--- src/rtl/mem_arb_pkg.sv ---
// Shared types and defaults for the memory port arbiter.
//   arb_state_t : arbiter mode, ARB (normal arbitration) or LOCK_D (debug owns the bus)
//   owner_t     : which port a registered read return belongs to
//   DEF_AW/DW   : default RAM address and data widths
package mem_arb_pkg;

   localparam int unsigned DEF_AW = 8;
   localparam int unsigned DEF_DW = 16;

   typedef enum logic {
      ARB,
      LOCK_D
   } arb_state_t;

   typedef enum logic [1:0] {
      OWN_NONE,
      OWN_C,
      OWN_D
   } owner_t;

endpackage

--- src/rtl/starve_counter.sv ---
// Saturating wait counter with clear; counts how long the debug port has been refused.
// Ports:
//   clk, reset_n : clock, asynchronous active-low reset
//   inc          : count one refused cycle (saturates at MAX_WAIT)
//   clr          : clear to zero (wins over inc)
//   cnt          : current count
//   full         : cnt has reached MAX_WAIT
module starve_counter #(
   parameter int unsigned MAX_WAIT = 4,
   parameter int unsigned CW       = 4
) (
   input  logic          clk,
   input  logic          reset_n,
   input  logic          inc,
   input  logic          clr,
   output logic [CW-1:0] cnt,
   output logic          full
);

   localparam logic [CW-1:0] MaxCnt = CW'(MAX_WAIT);

   logic [CW-1:0] cnt_q;
   logic [CW-1:0] cnt_d;

   always_comb begin
      cnt_d = cnt_q;
      if (clr) begin
         cnt_d = '0;
      end else if (inc && (cnt_q != MaxCnt)) begin
         cnt_d = cnt_q + 1'b1;
      end
   end

   always_ff @(posedge clk or negedge reset_n) begin
      if (!reset_n) begin
         cnt_q <= '0;
      end else begin
         cnt_q <= cnt_d;
      end
   end

   assign cnt  = cnt_q;
   assign full = (cnt_q == MaxCnt);

endmodule

--- src/rtl/mem_port_arbiter.sv ---
// Shares a single-port synchronous-read RAM between the CPU (port C) and a debug/loader
// port (port D). CPU has priority unless the CPU is halted or D has been refused MAX_WAIT
// times; D can lock the bus for bursts.
// Ports:
//   clk, reset_n                      : clock, asynchronous active-low reset
//   cpu_halt                          : CPU in HALT, D wins whenever it requests
//   c_req/c_we/c_addr/c_wdata         : CPU request
//   c_gnt, c_rvalid, c_rdata          : CPU grant and read return (one cycle after grant)
//   d_req/d_we/d_addr/d_wdata, d_lock : debug request, d_lock asks for exclusive ownership
//   d_gnt, d_rvalid, d_rdata          : debug grant and read return
//   mem_addr/mem_we/mem_wdata         : RAM request, mem_addr holds when nothing is granted
//   mem_rdata                         : RAM read data, valid one cycle after the address
module mem_port_arbiter
   import mem_arb_pkg::*;
#(
   parameter int unsigned AW       = DEF_AW,
   parameter int unsigned DW       = DEF_DW,
   parameter int unsigned MAX_WAIT = 4
) (
   input  logic          clk,
   input  logic          reset_n,
   input  logic          cpu_halt,
   input  logic          c_req,
   input  logic          c_we,
   input  logic [AW-1:0] c_addr,
   input  logic [DW-1:0] c_wdata,
   output logic          c_gnt,
   output logic          c_rvalid,
   output logic [DW-1:0] c_rdata,
   input  logic          d_req,
   input  logic          d_we,
   input  logic [AW-1:0] d_addr,
   input  logic [DW-1:0] d_wdata,
   input  logic          d_lock,
   output logic          d_gnt,
   output logic          d_rvalid,
   output logic [DW-1:0] d_rdata,
   output logic [AW-1:0] mem_addr,
   output logic          mem_we,
   output logic [DW-1:0] mem_wdata,
   input  logic [DW-1:0] mem_rdata
);

   localparam int unsigned CW = 4;

   arb_state_t    state_q, state_d;
   owner_t        owner_q, owner_d;
   logic [AW-1:0] addr_q;
   logic [DW-1:0] wdata_q;
   logic [CW-1:0] wait_cnt;
   logic          wait_full;

   starve_counter #(
      .MAX_WAIT (MAX_WAIT),
      .CW       (CW)
   ) u_starve (
      .clk     (clk),
      .reset_n (reset_n),
      .inc     (d_req && !d_gnt),
      .clr     (d_gnt),
      .cnt     (wait_cnt),
      .full    (wait_full)
   );

   // Grants and next state. Grants are also masked by reset_n so nothing is granted
   // while reset is held, even though the requesters may already be asserting.
   always_comb begin
      c_gnt   = 1'b0;
      d_gnt   = 1'b0;
      state_d = state_q;
      if (reset_n) begin
         unique case (state_q)
            ARB: begin
               if (d_req && (cpu_halt || wait_full)) begin
                  d_gnt = 1'b1;
               end else if (c_req) begin
                  c_gnt = 1'b1;
               end else if (d_req) begin
                  d_gnt = 1'b1;
               end
               if (d_gnt && d_lock) begin
                  state_d = LOCK_D;
               end
            end
            LOCK_D: begin
               // cpu_halt is irrelevant here; only dropping d_lock releases the bus
               d_gnt = d_req;
               if (!d_lock) begin
                  state_d = ARB;
               end
            end
            default: state_d = ARB;
         endcase
      end
   end

   // RAM request mux; address and data hold their last value between grants
   always_comb begin
      mem_addr  = addr_q;
      mem_wdata = wdata_q;
      mem_we    = 1'b0;
      owner_d   = OWN_NONE;
      if (c_gnt) begin
         mem_addr  = c_addr;
         mem_wdata = c_wdata;
         mem_we    = c_we;
         owner_d   = c_we ? OWN_NONE : OWN_C;
      end else if (d_gnt) begin
         mem_addr  = d_addr;
         mem_wdata = d_wdata;
         mem_we    = d_we;
         owner_d   = d_we ? OWN_NONE : OWN_D;
      end
   end

   always_ff @(posedge clk or negedge reset_n) begin
      if (!reset_n) begin
         state_q <= ARB;
         owner_q <= OWN_NONE;
         addr_q  <= '0;
         wdata_q <= '0;
      end else begin
         state_q <= state_d;
         owner_q <= owner_d;
         addr_q  <= mem_addr;
         wdata_q <= mem_wdata;
      end
   end

   assign c_rvalid = (owner_q == OWN_C);
   assign d_rvalid = (owner_q == OWN_D);
   assign c_rdata  = mem_rdata;
   assign d_rdata  = mem_rdata;

endmodule

--- config.mk ---
export PLATFORM = asap7
export DESIGN_NAME = mem_port_arbiter
export DESIGN_NICKNAME = d
export VERILOG_FILES = /design/src/rtl/mem_arb_pkg.sv /design/src/rtl/starve_counter.sv /design/src/rtl/mem_port_arbiter.sv
export SDC_FILE = /design/constraint.sdc
export NUM_CORES = 1
export LEC_CHECK = 0
export ABC_AREA = 1
export BUFFER_PORTS_ARGS = -buffer_cell BUFx3_ASAP7_75t_R
export CORE_MARGIN = 3
export CORE_UTILIZATION = 52
export CORNER = BC
export CTS_BUF_LIST = BUFx4_ASAP7_75t_R
export CTS_CLUSTER_SIZE = 24
export DETAILED_ROUTE_END_ITERATION = 7
export GPL_TIMING_DRIVEN = 0
export PLACE_DENSITY_LB_ADDON = 0.2
export SYNTH_ARGS = -nofsm -noshare
export SYNTH_HDL_FRONTEND = slang
export SYNTH_HIERARCHICAL = 1
export SYNTH_MINIMUM_KEEP_SIZE = 0
export SYNTH_SLANG_ARGS = --single-unit
--- constraint.sdc ---
# times in ps, capacitances in fF
create_clock -name clk -period 670 [get_ports clk]
set_input_delay 33.5 -clock clk [delete_from_list [all_inputs] [get_ports clk]]
set_output_delay 33.5 -clock clk [all_outputs]
set_load 2 [all_outputs]
==> flow_summary.toml <==
[outcome]
status = "finished with violations"
violations = "hold timing"

[critical_path]
cp.arrival_ps = 260
critical-path-max-stage-delay_ps = 58
cpMaxStageDelayCell = "DFFASRHQNx1"
crit_path_frequent_cell = "AOI21x1"
path_class = "reg2out"
crit_buf_inv = 5
cp.required_ps = 637
cp-start-kind = "register"
path_delay_family = "buffers and inverters"
crit_path_end_kind = "output port"
path_cells = "INVx4, AND4x2, OAI21x1, AOI21x1, BUFx6f, INVx8, BUFx12f, NAND2x2, AOI21x1, BUFx3"
crit_path_max_fanout = 10

[floorplan]
core_area_um2 = 59.19
start_util_pct = 54.90
die_h_um = 13.91
die_area_um2 = 193.3
ios = 133
rows = 28
dieWidth_um = 13.91

[power_and_ir_drop]
power_frac_clock_pct = 16.5
power.leakage_nw = 26.00
p_per_area_nw_per_um2 = 6123
internal_power_mw = 0.1746
power_frac_seq_pct = 32.8
p_total_mw = 0.2838
combPwrFrac_pct = 50.6
ir_worst_vdd_mv = 1.468
p_sw_share_pct = 38.45
power_switching_mw = 0.1091

[sta]
fin_skew_ps = 2.330
worst_slew_pin_slew_ps = 84.97
min_period_over_period_pct = 43.76
finalSetupTns_ps = 0
fmax_mhz = 3411
whs_ps = -0.08151
slew_viol_final = 0
hold_viol_final = 1
period_needed_ps = 293.2
max_slew_margin_pct = 73.45
setup_viol = 0
rsz0062_at_grt = "no"

[cells_and_area]
antennaDiodeCount = 0
layout_common_cells = "BUFx3, INVx1, AOI21x1, BUFx2"
area_growth_pct = 42.62
drive_above_1_share_pct = 53.73
layout_commonest_cell = "BUFx3"
layout.nets = 486
fill_cells = 328
fin_area_um2 = 46.35

[detailed_routing]
routedWlPerCell_um = 2.015
drc = 0
drtAntennaViolNets = 0
routed_via_density = 5.420
dr_wl_m3_um = 350
firstDrtPassIters = 4
m4WireLength_um = 190
drt_iter0_drc = 90
wl_m2_um = 251
vias = 2553
drt-total-wl_um = 949

[clock_network]
cts_setup_buffers = 0
cts-buffers-inserted = 5
htreeDepth = 2
cts_tree = "done"
clockBufferDepth = 2
clock-sinks = 31
clk_latency_ps = 40
path_clk_slew_ps = 15
cts-root-buf = "BUFx4"
ctsResizeCount = 0

[placement]
io_buffers = 116
gp_congestion = 0.5356
post_dp_cell_area_um2 = 45.55
hpwlAfterDp_um = 848.1

[flow_run]
maxCapViolations = 0

[grt]
grt.overflow.total = 0
grt_max_degree = 36
grt_use_total_pct = 5.965
grt_pass1_wl_um = 1412
grt_pass1_vias = 2560

[hold_path]
hp-class = "in2async"

[logic_synthesis]
synth_cells = 261
yosysWarnings = 33
syn-cell-area_um2 = 32.50
avgSynthCellArea_um2 = 0.1245
## metrics by stage
step / std cells / setup WS (ps) / utilization [%] / hold WS (ps)
floorplan: 290 / 429.7 / - / 16.60
global placement: 462 / 421.3 / 76.95 / 41.24
detailed placement: 462 / 421.1 / 76.95 / 41.45
CTS: 471 / 378.3 / 78.30 / 2.052
global route: 471 / 368.2 / 78.30 / 1.036
finish: 471 / 376.8 / 78.30 / -0.08151
## power groups by stage
| stage | clock network (mW) | logic [mW] | registers, mW |
|---|---|---|---|
| finish | 0.0469 | 0.144 | 0.0932 |
| global route | 0.0493 | 0.151 | 0.0942 |
| CTS | 0.0474 | 0.146 | 0.0933 |
| detailed placement | 0 | 0.146 | 0.0947 |
| global placement | 0 | 0.144 | 0.0944 |
| floorplan | 0 | 0.0951 | 0.0938 |
## area by class of cell
type	count	area (µm²)	share of cell area, %
Clock buffer	6	0.6124	1.321
Sequential cell	31	11.75	25.35
Multi-Input combinational cell	126	14.16	30.54
Inverter	60	2.843	6.134
Timing Repair Buffer	117	10.22	22.05
Tie cell	31	1.356	2.925
Buffer	42	3.660	7.896
Tap cell	56	1.633	3.523
Clock inverter	2	0.1166	0.2517
## worst reg2reg max path, stage delays in order, from the launching register on
cell and delay, ps:
DFFASRHQNx1 58, INVx4 11, AND4x2 30, OAI21x1 15
AOI21x1 12, BUFx6f 19, BUFx8 25, NOR2x1 22
AO21x1 20, AO21x1 20, NOR2x2 8
## repair_timing
| action | in CTS | in global routing |
|---|---|---|
| hold buffers | 1 | 0 |
| setup endpoints to repair | 0 | 0 |
| endpoints found under the hold margin | 1 | 0 |
## sequential cells by signal (all words and copies together) (netlist names)
register	count
u_starve/cnt	4
owner_q	2
state_q	1
addr_q	8
wdata_q	16
## worst paths after layout
check                                     start              end  depth (start not counted)  slack (ps)
max in group asynchronous               reset_n       wdata_q[6]                          1         649
worst min register to register        addr_q[6]        addr_q[6]                          3          50
worst min-delay path                    reset_n        addr_q[1]                          1       -0.08
worst max register to register  u_starve/cnt[2]  u_starve/cnt[0]                         10         417
min in group clk                     d_wdata[2]       wdata_q[2]                          3           6
worst max-delay path            u_starve/cnt[2]    mem_wdata[14]                         10         377
## layer usage
layer	global-route usage [%]	vias to the layer above
M7	0	-
M6	0	0
M5	5.551	2
M4	5.972	87
M3	9.417	188
M2	9.311	1257
M1	-	1019
Power figures use the tool's default switching activity.
